### config.mk
export PLATFORM = asap7
export DESIGN_NAME = ins_prefetch
export DESIGN_NICKNAME = d
export VERILOG_FILES = /design/src/rtl/ins_prefetch.sv
export SDC_FILE = /design/constraint.sdc
export NUM_CORES = 1
export LEC_CHECK = 0
export BUFFER_PORTS_ARGS = -buffer_cell BUFx2_ASAP7_75t_R
export CORE_AREA = 1 1 20.6 20.8
export CORNER = WC
export DETAILED_ROUTE_END_ITERATION = 10
export DIE_AREA = 0 0 21.6 21.8
export GPL_ROUTABILITY_DRIVEN = 0
export GPL_TIMING_DRIVEN = 1
export PLACE_DENSITY = 0.47
export SYNTH_ARGS = -nofsm -noshare
export SYNTH_HDL_FRONTEND = slang
export SYNTH_SLANG_ARGS = --single-unit
### constraint.sdc
# times in ps, capacitances in fF
create_clock -name clk -period 891 [get_ports clk]
set_clock_uncertainty 10 [all_clocks]
set_input_delay 44.55 -clock clk [delete_from_list [all_inputs] [get_ports clk]]
set_output_delay 44.55 -clock clk [all_outputs]
set_load 1 [all_outputs]
### src/rtl/ins_prefetch.sv
// ins_prefetch: instruction prefetch queue feeding the CPU control FSM.
// Fetches 16-bit words in order over a req/gnt/rvalid port into a DEPTH-entry
// FIFO and presents the head word plus the following word (SET immediate).
// The CPU retires 0, 1 or 2 words per cycle. Redirect flushes the queue and
// restarts fetch; responses still in flight at that point are discarded.
//
// Ports:
//   clk, rst            clock, asynchronous active-high reset
//   mem_req/mem_addr    fetch request and word address
//   mem_gnt             request accepted this cycle
//   mem_rvalid/rdata    in-order response word
//   redirect/redirect_pc  flush and restart fetch at redirect_pc
//   consume             words retired this cycle (3 is illegal)
//   ins_valid/word/pc   FIFO head word and its address
//   imm_valid/imm_word  word following the head
//   err_underflow       sticky: consume exceeded the buffered word count
//
// Optional build macro INS_PREFETCH_STATS_EN adds saturating counters
// stat_flushes, stat_starve and stat_dropped.
module ins_prefetch #(
  parameter int unsigned         ADDR_W   = 16,
  parameter int unsigned         DEPTH    = 4,
  parameter logic [ADDR_W-1:0]   RESET_PC = '0
) (
  input  logic              clk,
  input  logic              rst,
  output logic              mem_req,
  output logic [ADDR_W-1:0] mem_addr,
  input  logic              mem_gnt,
  input  logic              mem_rvalid,
  input  logic [15:0]       mem_rdata,
  input  logic              redirect,
  input  logic [ADDR_W-1:0] redirect_pc,
  input  logic [1:0]        consume,
  output logic              ins_valid,
  output logic [15:0]       ins_word,
  output logic [ADDR_W-1:0] ins_pc,
  output logic              imm_valid,
  output logic [15:0]       imm_word,
  output logic              err_underflow
`ifdef INS_PREFETCH_STATS_EN
  ,
  output logic [15:0]       stat_flushes,
  output logic [15:0]       stat_starve,
  output logic [15:0]       stat_dropped
`endif
);

  localparam int unsigned PW = $clog2(DEPTH);
  localparam int unsigned CW = PW + 1;

  logic [15:0]       fifo_q [DEPTH];
  logic [PW-1:0]     head_q, tail_q;
  logic [CW-1:0]     count_q, outst_q, drop_q;
  logic [ADDR_W-1:0] fetch_pc_q, head_pc_q;
  logic              err_q;

  logic [CW:0]       inflight_c;
  logic              req_fire_c, keep_c, underflow_c;
  logic [1:0]        cons_req_c, cons_eff_c;
  logic [CW-1:0]     count_nxt_c, outst_nxt_c;
  logic [PW-1:0]     imm_idx_c;

  // Credit: buffered plus in-flight words never exceed the FIFO depth.
  assign inflight_c = {1'b0, count_q} + {1'b0, outst_q};
  assign mem_req    = !rst && !redirect && (inflight_c < (CW+1)'(DEPTH));
  assign mem_addr   = fetch_pc_q;
  assign req_fire_c = mem_req && mem_gnt;
  assign keep_c     = mem_rvalid && (drop_q == '0) && !redirect;

  // Consume clamped to what is buffered and to two words.
  always_comb begin
    cons_req_c  = (consume == 2'd3) ? 2'd2 : consume;
    cons_eff_c  = cons_req_c;
    if (count_q < CW'(cons_req_c)) begin
      cons_eff_c = 2'(count_q);
    end
    underflow_c = (consume == 2'd3) || (CW'(consume) > count_q);
    count_nxt_c = count_q + CW'(keep_c) - CW'(cons_eff_c);
    outst_nxt_c = outst_q + CW'(req_fire_c) - CW'(mem_rvalid);
  end

  // Queue pointers, fetch/head addresses, credit and drop counters.
  always_ff @(posedge clk or posedge rst) begin
    if (rst) begin
      head_q     <= '0;
      tail_q     <= '0;
      count_q    <= '0;
      outst_q    <= '0;
      drop_q     <= '0;
      fetch_pc_q <= RESET_PC;
      head_pc_q  <= RESET_PC;
      err_q      <= 1'b0;
    end else begin
      outst_q <= outst_nxt_c;
      if (redirect) begin
        head_q     <= '0;
        tail_q     <= '0;
        count_q    <= '0;
        fetch_pc_q <= redirect_pc;
        head_pc_q  <= redirect_pc;
        drop_q     <= outst_nxt_c;
      end else begin
        if (req_fire_c) begin
          fetch_pc_q <= fetch_pc_q + ADDR_W'(1);
        end
        if (mem_rvalid && (drop_q != '0)) begin
          drop_q <= drop_q - CW'(1);
        end
        if (keep_c) begin
          tail_q <= tail_q + PW'(1);
        end
        head_q    <= head_q + PW'(cons_eff_c);
        head_pc_q <= head_pc_q + ADDR_W'(cons_eff_c);
        count_q   <= count_nxt_c;
        if (underflow_c) begin
          err_q <= 1'b1;
        end
      end
    end
  end

  // Word storage; contents are masked by the valid flags, so no reset needed.
  always_ff @(posedge clk) begin
    if (keep_c) begin
      fifo_q[tail_q] <= mem_rdata;
    end
  end

  assign imm_idx_c     = head_q + PW'(1);
  assign ins_valid     = (count_q != '0);
  assign imm_valid     = (count_q >= CW'(2));
  assign ins_word      = ins_valid ? fifo_q[head_q] : 16'h0000;
  assign imm_word      = imm_valid ? fifo_q[imm_idx_c] : 16'h0000;
  assign ins_pc        = head_pc_q;
  assign err_underflow = err_q;

`ifdef INS_PREFETCH_STATS_EN
  logic drop_event_c;
  assign drop_event_c = mem_rvalid && (redirect || (drop_q != '0));

  // Saturating event counters.
  always_ff @(posedge clk or posedge rst) begin
    if (rst) begin
      stat_flushes <= '0;
      stat_starve  <= '0;
      stat_dropped <= '0;
    end else begin
      if (redirect && (stat_flushes != 16'hFFFF)) begin
        stat_flushes <= stat_flushes + 16'd1;
      end
      if (!ins_valid && !redirect && (stat_starve != 16'hFFFF)) begin
        stat_starve <= stat_starve + 16'd1;
      end
      if (drop_event_c && (stat_dropped != 16'hFFFF)) begin
        stat_dropped <= stat_dropped + 16'd1;
      end
    end
  end
`endif

endmodule

# Word level (Yosys, flattened, before mapping)
# Memories as Yosys holds them, arrays and structs flattened.
# Index checks and enable logic that the tools add are counted.
# totals
ff_bits	46
ramBits	64
inputBits	39
out_inout_bits	68
word_cells	57
mem_count	1
# classes
add_sub_neg	11
n_lt_le_gt_ge	4
n_eq_ne	1
n_mux	15
n_bitwise	1
n_reduce_logical	16
# memory_table
name	depth	width	read_ports	rd_ports_with_merged_regs	wr	line	rtl
fifo_q	4	16	2	0	1	52	logic [15:0] fifo_q [DEPTH];
# op_table
cell	n
16-bit 2-to-1 mux	5
16-bit by 1-bit adder with 16-bit output (second input constant)	1
16-bit by 2-bit adder with 16-bit output	1
2-bit 2-to-1 mux	5
3-bit 2-to-1 mux	3
3-bit by 1-bit adder with 3-bit output	2
1-bit logical AND	6
2-bit nonzero test	3
3-bit nonzero test	2
2-bit by 1-bit adder with 2-bit output (second input constant)	2
3-bit by 3-bit adder with 4-bit output	1
4-bit by 3-bit < comparator with 1-bit output (second input constant)	1
3-bit by 2-bit >= comparator with 1-bit output (second input constant)	1
2-bit by 3-bit > comparator with 1-bit output	1
3-bit zero test	1
3-bit by 2-bit < comparator with 1-bit output	1
3-bit by 1-bit subtractor with 3-bit output	1
3-bit by 1-bit subtractor with 3-bit output (second input constant)	1
3-bit by 2-bit subtractor with 3-bit output	1
2-bit adder	1
2-bit == test (second input constant)	1
1-bit zero test	2
1-bit 2-to-1 mux	2
2-bit AND reduction	1
other kinds (2)	2

# Longest topological paths before layout
# Gate-level depths: netlist of run 1.
# logic_depth
depth_word	7
ltp_mapped	10
ltp_nobuf	9

# Worst setup path after synthesis of run 1
# No wires, ideal clock.
# synth_timing
path_kind	reg2reg
start	register count_q[2]
end	register drop_q[2]
setup_time_ps	34.2
arrival_ps	531.5
required_ps	846.8
path_slack_ps	315.3
path_stages_with_launch	11
path_buffers	1
synth_period_minus_slack_ps	575.7
cell_sequence	DFFASRHQNx1 > AND2x2 > OA211x2 > BUFx3 > AND2x4 > XNOR2x2 > NOR2x1 > FAx1 > XNOR2x2 > XNOR2x2 > OA21x2
# synth_between
elab_chain_len	7
# synth_rtl
element	line	rtl
start: declaration	54	logic [CW-1:0] count_q, outst_q, drop_q;
start signal: assignment	115	count_q <= count_nxt_c;
3-bit by 3-bit adder with 4-bit output	65	assign inflight_c = {1'b0, count_q} + {1'b0, outst_q};
4-bit by 3-bit < comparator with 1-bit output	66	assign mem_req = !rst && !redirect && (inflight_c < (CW+1)'(DEPTH));
1-bit logical AND	66	
net mem_req	27	output logic mem_req,
1-bit logical AND	68	assign req_fire_c = mem_req && mem_gnt;
3-bit by 1-bit adder with 3-bit output	80	outst_nxt_c = outst_q + CW'(req_fire_c) - CW'(mem_rvalid);
3-bit by 1-bit subtractor with 3-bit output	80	
net outst_nxt_c[2]	61	logic [CW-1:0] count_nxt_c, outst_nxt_c;
3-bit 2-to-1 mux	96	if (redirect) begin
end signal: assignment	102	drop_q <= outst_nxt_c;
end signal: assignment	108	drop_q <= drop_q - CW'(1);
end: declaration	54	
# The timed path passes the listed nets, and every way through them passes these cells.
# A chain may end at the register's enable or synchronous reset.

# Worst setup path in the final report of run 1
# layout_timing
start	register head_q[1]
end	output imm_word[6]
# layout_between
elab_chain_len	3
# layout_rtl
element	line	rtl
start: declaration	53	logic [PW-1:0] head_q, tail_q;
start signal: assignment	113	head_q <= head_q + PW'(cons_eff_c);
2-bit by 1-bit adder with 2-bit output	130	assign imm_idx_c = head_q + PW'(1);
memory 4 x 16 bit	--	
16-bit 2-to-1 mux	134	assign imm_word = imm_valid ? fifo_q[imm_idx_c] : 16'h0000;
end: declaration	39	output logic [15:0] imm_word,
# No other way between the ends.

==> results of run 1 <==
[sequential cells by signal, indices dropped and copies added, names as in the netlist]
signal and count:
fifo_q 64, ins_pc 16, mem_addr 16, count_q 3
drop_q 3, outst_q 3, head_q 2, tail_q 2
err_underflow 1
[cell families (layout without fill, tap and decap cells)]
group           count (synthesis)  after routing  synth area share [%]
simple gates                  220            220                  21.1
fa+ha+maj                       2              2                 0.433
compound gates                232            232                  26.0
buf+inv                       163            315                  9.03
other cells                     1             46                0.0464
xor+xnor                       30             30                  5.12
flops                         110            110                  38.3
[area by class of cell]
cell class	instances	area [µm²]
Timing Repair Buffer	183	13.4
Clock buffer	12	1.63
Sequential cell	110	36.1
Tie cell	46	2.01
Multi-Input combinational cell	484	49.6
Inverter	117	5.15
Clock inverter	3	0.306
Fill cell	1923	273
Tap cell	146	4.26
[worst min-delay path, stage by stage]
cell    delay (ps)
BUFx2           23
BUFx2           26
AND2x2          31
AO21x1          27
[worst min-delay path by stage]
| stage | startpoint | end | slack, ps |
|---|---|---|---|
| floorplan | redirect_pc[3] | ins_pc[3] | 37 |
| global placement | redirect_pc[3] | ins_pc[3] | 73 |
| detailed placement | redirect_pc[3] | ins_pc[3] | 73 |
| CTS | redirect_pc[15] | ins_pc[15] | 0.08 |
| global route | redirect_pc[1] | mem_addr[1] | 0.4 |
| finish | redirect_pc[9] | mem_addr[9] | 9 |
[metrics by stage]
stage	power, mW	util [%]	setup slack [ps]	cells
floorplan	0.392	-	315	803
global placement	0.456	27.5	296	1022
detailed placement	0.456	27.5	292	1022
CTS	0.528	29.1	218	1097
global route	0.548	29.2	189	1101
finish	0.522	29.2	236	1101
[power by group]
part | total, mW | internal (mW) | switching, mW
combinational | 0.284 | 0.163 | 0.120
sequential | 0.168 | 0.143 | 0.0244
clock | 0.0698 | 0.0294 | 0.0403
total | 0.522 | 0.336 | 0.185
[placed cells by master (no fill, tap or decap), types with 3 or more instances in the layout]
cell type	instances
INVx1	115
TIEHIx1	46
OA211x2	68
DFFHQNx1	64
OAI22x1	3
OAI21x1	4
BUFx3	4
OR4x1	11
DFFASRHQNx1	46
NOR2x1	25
XNOR2x2	28
AND4x1	4
AND3x1	8
AO32x1	6
NAND2x1	119
AND2x2	22
BUFx4	9
OA21x2	90
AO21x1	53
BUFx2	179
OR3x1	14
OR5x1	3
OR2x2	7
[routing by layer]
layer  wire (µm)  vias up  share of wire [%]  global-route usage, %
M2           975     3912                 43                   13.4
M4           110       72                4.9                   1.71
M6             0        0                  0                      0
M3          1100      203                 49                   11.6
M5            65        0                2.9                   1.76
M7             0        -                  0                      0
M1             -     2843                  -                      -
==> flow_results.org, run 1 <==
** Routing
- The routed layout has 7030 vias.
- Wirelength per Cell :: 2.04 µm
- Using the TritonRoute via totals, the vias-per-cell ratio works out to between 6 and 7.
- Once detail routing completed, the nets flagged for antenna violations numbered 0.
- The first detailed-routing pass ran for 4 iterations.
- After detailed routing, the total wire length is approximately 2300 µm.
- For this run, design rule violations remaining after detail routing come to 0.
- In this run, the number of DRC markers left after iteration 0 of detailed routing was 115.

** Worst setup path
- The signal on the critical path passes through BUFx2 > INVx1 > BUFx2 > OA211x2 > OA21x2 > BUFx2.
- By instance count, the cell type seen most on the critical path is BUFx2.
- Crit. Startpoint :: head_q[1]
- Biggest cell delay along the critical path :: slightly above 90 ps
- Critical path class :: register to output port
- Endpoint of the most critical register-to-register path :: drop_q[2]
- Reg2reg path depth :: 9
- Crit path to :: imm_word[6]
- CP max FO :: 33
- STA classifies the critical path endpoint as an output port.
- Required time at the worst-slack endpoint :: 836 ps
- Worst path bufs/invs :: 4
- Cell at the slowest stage of the critical path :: BUFx2
- Data arrival at the endpoint of the critical path :: 600 ps
- Setup slack on the worst reg-to-reg path comes out at 292 ps.
- STA classifies the critical path startpoint as a register.
- Critical register-to-register path startpoint :: count_q[2]
- The critical path runs through a total of 6 cells.
- Grouping stages by cell kind, the critical path spends the most delay in buffers and inverters.

** Yosys
- By area the synthesized netlist is led by DFFHQNx1 20%, DFFASRHQNx1 18%, NAND2x1 11%, OA21x2 9.7%, OA211x2 8.4%.
- After technology mapping, the gate count stands at 758.
- After synthesis, the largest area contributor takes up 19.8% of total cell area.
- DFFHQNx1 takes more of the synthesized area than any other cell.
- Post-synth top cells :: 119 x NAND2x1, 117 x INVx1, 90 x OA21x2
- Most frequently used cell type in the post-synthesis netlist :: NAND2x1
- Share of flip-flops with an asynchronous set or reset :: 41.8%
- After synthesis, the netlist uses 37 different library cells.
- FF+latch count, synth :: 110
- Sequential fraction of the synthesis area :: a little under two fifths
- A synthesized cell averages 0.124 µm².
- Warning count from the yosys run :: 1
- Dominant synthesized flop cell :: DFFHQNx1
- Area of the mapped netlist :: 94.3 µm²

** GRT
- First-pass GRT wire length :: approximately 3400 µm
- Entering global routing, the biggest net connects between 80 and 90 pins.
- Global-route usage over all layers :: 5.83%
- After global routing the overflow that remains totals 0.
- Via count of the first global-routing pass :: 6549

** Clock tree
- TritonCTS built the clock tree.
- The longest clock path from root to sink contains 2 buffers.
- Total of hold buffers inserted after clock tree synthesis :: 60
- H-Tree Depth :: 3
- After clock tree synthesis, the repair step resized 0 gates.
- Clock input transition at the sequential cells of the worst setup and hold paths :: 48 ps
- Number of buffers created by CTS :: 9
- Worst-skew pair later-pin latency :: a little over 100 ps
- Clock root buffer :: BUFx4
- Post-CTS setup buffer count :: 0
- The clock drives 110 sinks.

** Die
- Measured along the y axis, the die boundary spans 21.8 µm.
- For this configuration, the core starts out at a cell density of about a quarter.
- In this run the core area contains 73 standard-cell rows.
- Pin placement for this block handled 107 I/O pins.
- Core outline area :: 385 µm²
- In this run the horizontal extent of the chip is 21.6 µm.
- Area of the die :: roughly 470 µm²

** STA
- In the final timing run, aggregate negative setup slack is 0 ps.
- Period utilisation layout :: 73.5%
- Count of pins over their slew limit :: 0
- On the final layout, the worst hold slack is roughly 8.9 ps.
- Maximum clock frequency :: 1530 MHz
- At the pin with the least slew margin, the transition time is 254 ps.
- The worst path needs 655 ps of the cycle, external delays included.
- Measured against its own limit, the worst slew margin works out to 20.6%.
- The final hold violation count is 0.
- Number of setup violations in the final report :: 0
- Setup repair after global routing left no endpoint under its margin.

** Placement
- Summed over all nets, the half-perimeter wirelength after detailed placement is 1520 µm.
- Post-placement cell area :: 106 µm²
- IO Port Bufs :: 106

** Min path
- The tightest min-delay check is of the primary input to register type.
- Worst Hold Path Cells :: 4

** Finish
- The final layout contains 992 nets.
- Fraction of final layout cells sized beyond drive strength 1 :: between 40% and 50%
- 0 antenna diodes ended up in the layout.
- Summed area of non-filler cells in the final layout :: 113 µm²
- Area growth syn-to-layout :: 19.3%

** Power
- In this run the power density over the cells is 4630 mW/mm².
- For this design the static power due to leakage is 1210 nW.
- VDD sags by at most around 1.4 mV.

** Outcome
- The run finished with clean final reports.

** Job
- Max-cap violations in this run came to 0.
(Power assumes the default switching activity.)
==> run 2, diff against run 1 <==
==> config.mk (replaced) <==
export PLATFORM = asap7
export DESIGN_NAME = ins_prefetch
export DESIGN_NICKNAME = d
export VERILOG_FILES = /design/src/rtl/ins_prefetch.sv
export SDC_FILE = /design/constraint.sdc
export NUM_CORES = 1
export LEC_CHECK = 0
export ABC_AREA = 1
export BUFFER_PORTS_ARGS = -buffer_cell BUFx2_ASAP7_75t_R
export CORE_AREA = 1 1 20.8 21
export CORNER = WC
export DETAILED_ROUTE_END_ITERATION = 10
export DIE_AREA = 0 0 21.8 22
export GPL_ROUTABILITY_DRIVEN = 0
export GPL_TIMING_DRIVEN = 1
export PLACE_DENSITY = 0.48
export SYNTH_ARGS = -nofsm -noshare
export SYNTH_HDL_FRONTEND = slang
export SYNTH_SLANG_ARGS = --single-unit
==> constraint.sdc (replaced) <==
# times in ps, capacitances in fF
create_clock -name clk -period 600 [get_ports clk]
set_clock_uncertainty 10 [all_clocks]
set_input_delay 30 -clock clk [delete_from_list [all_inputs] [get_ports clk]]
set_output_delay 30 -clock clk [all_outputs]
set_load 1 [all_outputs]
==> flow_results.org, run 2 <==
** STA
- Unrepaired setup endpoints after global routing :: no
- Count of pins over their slew limit :: 0
- Hold Worst Slack :: 9.78 ps
- Final critical delay including setup and external delays :: 556 ps
- Of the available clock period, the critical path in the final layout requires 92.7%.
- The worst pin sits at a relative slew slack of between 30% and 40%.
- Transition at the pin with the smallest max-transition slack :: between 200 and 250 ps
- Derived from the worst setup path, the maximum achievable clock frequency is 1800 MHz.
- Summed over all failing endpoints, the final setup total negative slack is 0 ps.
- Setup violations remaining at the end of the flow were counted as 0.
- The final hold violation count is 0.

** Routing
- Summed over all layers, the routed wires come to 2310 µm.
- Wire length on M2 :: between 900 and 1000 µm
- In the routed design, unresolved DRC markers number 0.
- Remaining antenna violation count :: 0
- Sum of M3 wire segment lengths after detailed routing :: ~1100 µm
- Vias/cell :: approximately 6.2
- The routed design uses roughly 140 µm of M4 wire.
- Drt first-iter violations :: 83
- Before antenna repair, the detailed router went through 3 iterations.
- Wirelength per Cell :: 1.97 µm
- Routed via count :: 7315

** Yosys
- By area the synthesized netlist is led by DFFHQNx1 19%, DFFASRHQNx1 18%, AO21x1 12%, NOR2x1 11%, OA21x2 4.2%.
- Area share of the largest cell type after synthesis :: 19.4%
- Syn Area/Cell :: between 0.1 and 0.15 µm²
- FF+latch count, synth :: 110
- For this run, the number of Yosys warnings is 1.
- After synthesis, flip-flops and latches occupy a little under two fifths of the total area.
- Summing every instance area after synthesis gives 96.3 µm².
- Share of flip-flops with an asynchronous set or reset :: a little over two fifths
- AO21x1 is the most common cell in the netlist.
- DFFHQNx1 takes more of the synthesized area than any other cell.
- In the synthesized netlist, the number of instances is about 760.
- Number of distinct standard cells referenced by the synthesized netlist :: 37
- Post-synth top cells :: 129 x AO21x1, 121 x NOR2x1, 85 x INVx1
- Dominant synthesized flop cell :: DFFHQNx1

** Die
- From bottom edge to top edge, the die measures 22 µm.
- Core outline area :: 390 µm²
- From left edge to right edge, the die measures 21.8 µm.
- Area of the die :: 480 µm²
- Top-level port count :: 107
- Rows :: 73
- Starting density of the core :: 24.7%

** Finish
- Area growth syn-to-layout :: 23.3%
- Number of nets in the layout :: between 1k and 1.5k
- In the final layout, the share of cells above drive strength 1 is 37.6%.
- Area of the multi-input gates :: slightly above 50 µm²
- Post-Layout Cell Count :: 1176
- More flip-flops sit in one register than any other, and that register is fifo_q.
- Fillers :: between 1.5k and 2k
- Diode count :: 0
- The library cell used most frequently in the layout, excluding fill and tap cells, is BUFx2.
- The library cells used most frequently in the layout, excluding fill and tap cells, are 242 x BUFx2, 129 x AO21x1, 120 x NOR2x1, 83 x INVx1, 64 x DFFHQNx1.
- Register area :: 36.1 µm²
- The register with the most flip-flops in the layout has 64 of them.

** Clock tree
- Clock tree synthesis found a total of 110 sinks.
- CTS tree :: built
- Number of buffers created by CTS :: 9
- The tree is rooted in a BUFx4.
- For the worst-skew pair, the clock arrives at the later sink with an insertion delay of 106 ps.
- Clock input transition at the sequential cells of the worst setup and hold paths :: just over 50 ps
- Number of buffers on the longest clock path :: 2
- H-Tree Depth :: 3

** Worst setup path
- On the critical path, the stage with the largest delay is an instance of DFFASRHQNx1.
- Cell family contributing the most delay on the critical path :: flip-flops
- Data arrival at the endpoint of the critical path :: a little over 500 ps
- Along the worst path, the maximum fanout reaches 12.
- The worst register-to-register path has a depth of 10.
- Startpoint type of the worst setup path :: register
- Worst path bufs/invs :: 2
- Biggest cell delay along the critical path :: 125 ps
- Endpoint of the most critical register-to-register path :: mem_addr[5]
- The worst setup path is captured at an output port.
- The critical path is of the register to output port type.
- Required time at the worst-slack endpoint :: 560 ps
- Traced cell by cell, the critical path runs through NOR2x1 > INVx1 > OA21x2 > OA21x2 > BUFx2.
- Cell type with the highest occurrence count on the critical path :: OA21x2
- Critical register-to-register path startpoint :: count_q[0]
- Setup slack on the worst flop-to-flop path :: 53 ps

** Power
- Pwr Total :: about 810 µW
- Pwr Density :: roughly 6800 mW/mm²
- The worst-case IR drop observed on VDD is 2.13 mV.
- Leakage power :: roughly 1200 nW

** Min path
- The startpoint identified for the worst hold timing path is mem_rvalid.
- Hold path endpoint :: outst_q[0]
- Worst Hold Path Cells :: 6
- Hold Crit Class :: primary input to register

** GRT
- Maximum number of pins on one net before global-route repair :: 47
- Overflow after GRT :: 0
- Global-route usage over all layers :: 5.97%
- Via count of the first global-routing pass :: 7051
- The first global-routing pass estimated 3610 µm of wire.

** Placement
- IO Port Bufs :: 106
- After detailed placement, the design holds a cell count of 1036.
- The HPWL after detailed placement is 1590 µm.

** Outcome
- The run finished with clean final reports.

** Job
- Max-cap violations in this run came to 0.
[run 2: cell types whose count changed after synthesis, sizes merged, moves of 26 or more]
| cell | change |
|---|---|
| OA211 | -65 |
| XNOR2 | -28 |
| AO21 | +98 |
| NAND2 | -76 |
| AOI21 | +26 |
| OA21 | -50 |
| OAI21 | +26 |
| NOR2 | +96 |
[run 2: timing repair]
item,in CTS,in global routing
hold endpoints to repair,149,4
hold buffers,119,2
setup endpoints to repair,14,22
setup buffers,0,3
gates resized for setup,2,1
[run 2: cell type report]
| cell class | instances | area share [%] |
|---|---|---|
| clock buffers | 11 | 1.31 |
| inverters | 92 | 3.51 |
| well taps | 146 | 3.59 |
| clock inverters | 5 | 0.540 |
| flip-flops and latches | 110 | 30.4 |
| multi-input cells | 519 | 43.7 |
| tie cells | 46 | 1.69 |
| repair buffers | 247 | 15.2 |
[run 2: layer usage]
layer	part of all wire [%]	GRT usage [%]	up-vias
M1	-	-	2971
M2	43	13.8	4023
M3	48	11.9	260
M4	6.2	1.84	61
M5	2.9	1.62	0
M6	0	0	0
M7	0	0	-
[run 2: cell families after synthesis]
logic type	Yosys count	synth area share, %
compound gates	274	28.7
simple gates	227	22.1
buf+inv	133	8.59
flops	110	37.5
xor+xnor	15	2.50
fa+ha+maj	3	0.560
other cells	1	0.0454
[run 2: worst max path at each step]
stage	start	cells after the start	slack, ps	to
global placement	count_q[1]	10	54	count_q[2]
floorplan	rst	11	38	drop_q[2]
finish	head_q[1]	5	44	imm_word[3]
global route	head_q[1]	5	8	imm_word[3]
CTS	head_q[1]	5	7	imm_word[10]
detailed placement	count_q[1]	10	46	count_q[2]
[run 2: metrics by stage]
step           setup WS (ps)  util (%)  cell area [µm²]
2_1_floorplan           38.2         -             98.2
3_3_place_gp            53.6      27.6              107
3_5_place_dp            45.8      27.6              107
4_1_cts                 7.50      30.4              118
5_1_grt                 8.17      30.5              119
6_report                43.8      30.5              119
[run 2: worst reg2reg max path: cells and delay by family, from the launching register on]
| family | cells | stage delay [ps] |
|---|---|---|
| buffers and inverters | 4 | 203 |
| DFF | 1 | 113 |
| adders and majority gates | 1 | 46 |
| AOI/OAI and AO/OA | 2 | 37 |
| and+or+nand+nor | 3 | 113 |
[run 2: power breakdown]
part	switching [mW]	leakage, nW	internal, mW
Combinational	0.206	878	0.237
Sequential	0.0402	319	0.220
Clock	0.0620	36.8	0.0439
Total	0.308	1230	0.501
==> run 3, diff against run 2 <==
--- a/config.mk
+++ b/config.mk
@@ -6,7 +6,7 @@
 export NUM_CORES = 1
 export LEC_CHECK = 0
 export ABC_AREA = 1
-export BUFFER_PORTS_ARGS = -buffer_cell BUFx2_ASAP7_75t_R
+export BUFFER_PORTS_ARGS = -buffer_cell BUFx4_ASAP7_75t_R
 export CORE_AREA = 1 1 20.8 21
 export CORNER = WC
 export DETAILED_ROUTE_END_ITERATION = 10
==> flow_results.org, run 3 (same netlist as run 2, synthesis figures left out) <==
** Outcome
- The run finished with clean final reports.

** Worst setup path
- For the worst setup path, the data arrival time is 533 ps.
- Required time at the worst-slack endpoint :: 560 ps
- The critical path contains buffers and inverters numbering 3 combined.
- Startpoint type of the worst setup path :: register
- For flop-to-flop paths, the worst setup slack is 45 ps.
- On the worst path, the slowest cell contributes a delay of 112 ps.
- In this run the critical register-to-register path is captured at mem_addr[5].
- The critical path starts at head_q[0].
- Cell Chain, Critical Path :: BUFx4f > NOR2x1 > BUFx2 > AO22x1 > AO21x1 > AND2x2 > BUFx4
- For this design, the slowest cell found on the critical path is DFFASRHQNx1.
- In this run the critical register-to-register path is launched from count_q[0].
- For the worst flop-to-flop path, the logic depth is 10.
- Critical path class :: register to output port
- CP max FO :: 16
- STA classifies the critical path endpoint as an output port.
- Among cell families on the critical path, the largest total delay comes from buffers and inverters.

** Die
- The floorplan step set the die height to between 20 and 25 µm.
- 107 I/O pins were placed.
- The core region is 390 µm².
- The die covers 480 µm².
- The initial utilization of the core area, before any placement, comes to 24.7%.
- Die boundary width :: around 22 µm
- The initialized floorplan defines 73 standard-cell rows.

** Routing
- The final route contains 7171 vias.
- For this run, design rule violations remaining after detail routing come to 0.
- Once detail routing completed, the nets flagged for antenna violations numbered 0.
- Vias/cell :: roughly 6.3
- Sum of routed wire length over all layers :: 2290 µm
- Before antenna repair, the detailed router went through 4 iterations.
- The detailed router put a total of between 1000 and 1500 µm of wire on M2.
- Wirelength per Cell :: 2.02 µm
- Uppermost routed layer :: M5
- Drt first-iter violations :: roughly 130
- Detailed routing placed a total of 126 µm of wire on M4.
- In the detailed route, the total length drawn on M3 is between 1000 and 1500 µm.

** Clock tree
- In this run the deepest clock path goes through 2 buffers.
- The tree built by TritonCTS fans out to 110 sinks.
- H-Tree Depth :: 3
- CTS tree :: built
- CTS placed an instance of BUFx4 at the clock tree root.
- Number of buffers created by CTS :: 9
- After clock tree synthesis, the clock-pin slew on the worst setup and hold paths is ~51 ps.
- The clock reaches the later pin of the worst-skew pair after 105 ps.

** Finish
- Area of the multi-input gates :: 51.9 µm²
- The register with the most flip-flops in the final layout is fifo_q.
- After filler insertion, the fill cell instance count of the layout stands at 1866.
- Area growth syn-to-layout :: 23.6%
- At the end of the flow, the number of nets in the layout was 1022.
- Most common library cell in the layout ignoring fill and taps :: AO21x1
- Fraction of final layout cells sized beyond drive strength 1 :: a little over a third
- Across the whole layout, storage elements account for 36.1 µm².
- Diode count :: 0
- Number of flip-flops under the largest register name :: 64
- The top cell types in the final layout, fill and taps aside, are 129 x AO21x1, 120 x NOR2x1, 115 x BUFx4, 92 x BUFx2, 82 x INVx1.
- Share of the core filled with cells in the final layout :: 30.5%

** STA
- Setup Total Neg Slack :: 0 ps
- Final count of hold timing violations :: 0
- Dividing the final minimum period by the clock period gives 95.5%.
- Normalized max-slew margin :: 29.7%
- For the pin with the worst max-slew slack, the measured transition is 225 ps.
- Maximum clock frequency :: roughly 1700 MHz
- Number of setup violations in the final report :: 0
- Setup repair after global routing left no endpoint under its margin.
- Counting I/O delays and the setup requirement, the final critical path takes about 570 ps.
- The max-slew violation count was 0.

** Power
- Leakage power :: 1270 nW
- The share of total power dissipated in the clock network is 12.8%.
- Power spread over the standard cell area amounts to 7060 mW/mm².
- Maximum VDD drop :: 2.24 mV
- The share of total power dissipated in sequential elements is 31.0%.
- In this run the power spent charging and discharging nets is 307 µW.
- Internal power contribution :: 531 µW
- In this run, the combinational gates consume 56.2% of the power.
- Switching Share :: 36.6%

** Job
- The tool flagged a number of max-cap violations equal to 0.

** Min path
- Hold path endpoint :: ins_pc[7]
- HP Start :: redirect_pc[7]
- Worst Hold Path Cells :: 5
- Hold Crit Class :: primary input to register

** GRT
- In the global route stage, overall resource usage came out at 5.88%.
- First-pass GRT wire length :: 3570 µm
- Entering global routing, the biggest net connects 47 pins.
- Via count of the first global-routing pass :: just under 7k
- After global routing the overflow that remains totals 0.

** Placement
- IO Port Bufs :: 106
- DP Wirelength :: 1610 µm
run 3: final cells by class:
type / instances / share of cell area [%]
Multi-Input combinational cell: 519 / 43.6
Sequential cell: 110 / 30.4
Clock buffer: 12 / 1.37
Clock inverter: 4 / 0.674
Timing Repair Buffer: 203 / 15.2
Inverter: 92 / 3.52
Tie cell: 46 / 1.69
Tap cell: 146 / 3.58
run 3: timing repair:
action	4_1_cts	5_1_grt
hold endpoints to repair	135	3
setup endpoints to repair	17	19
hold buffers	74	3
resized for setup	3	2
setup buffers	0	2
gates cloned	0	0
run 3: through the flow:
stage | power, mW | cell area [µm²] | std cells | worst slack (ps) | hold WS, ps
after CTS | 0.849 | 119 | 1127 | 1.54 | 0.278
after floorplan | 0.596 | 98.2 | 808 | 38.2 | 24.9
after global placement | 0.734 | 111 | 1037 | 52.4 | 67.6
final | 0.840 | 119 | 1132 | 26.8 | 9.17
after detailed placement | 0.735 | 111 | 1037 | 47.8 | 68.4
after global routing | 0.880 | 119 | 1132 | 0.0350 | 0.725
run 3: how the worst max path moves through the flow:
stage                   endpoint  slack (ps)  cells after the start
finish              imm_word[13]          27                      7
global route        imm_word[13]        0.04                      7
CTS                  imm_word[0]           2                      5
detailed placement    count_q[2]          48                     10
global placement      count_q[2]          52                     10
floorplan              drop_q[2]          38                     11
run 3: tightest hold or removal path, stage by stage:
cell and delay (ps):
BUFx2 23, BUFx4 37, BUFx2 28, NAND2x1 21, OAI21x1 14
run 3: power groups by stage:
stage | Combinational [mW] | Sequential [mW] | Clock (mW)
after floorplan | 0.334 | 0.262 | 0
after global placement | 0.466 | 0.268 | 0
after CTS | 0.476 | 0.262 | 0.111
after detailed placement | 0.467 | 0.268 | 0
after global routing | 0.499 | 0.264 | 0.116
final | 0.471 | 0.261 | 0.108
run 3: layer usage:
layer / global-route usage (%) / vias up
M1: - / 2883
M2: 14.1 / 3963
M3: 11.2 / 256
M4: 1.70 / 69
M5: 1.70 / 0
M6: 0 / 0
M7: 0 / -
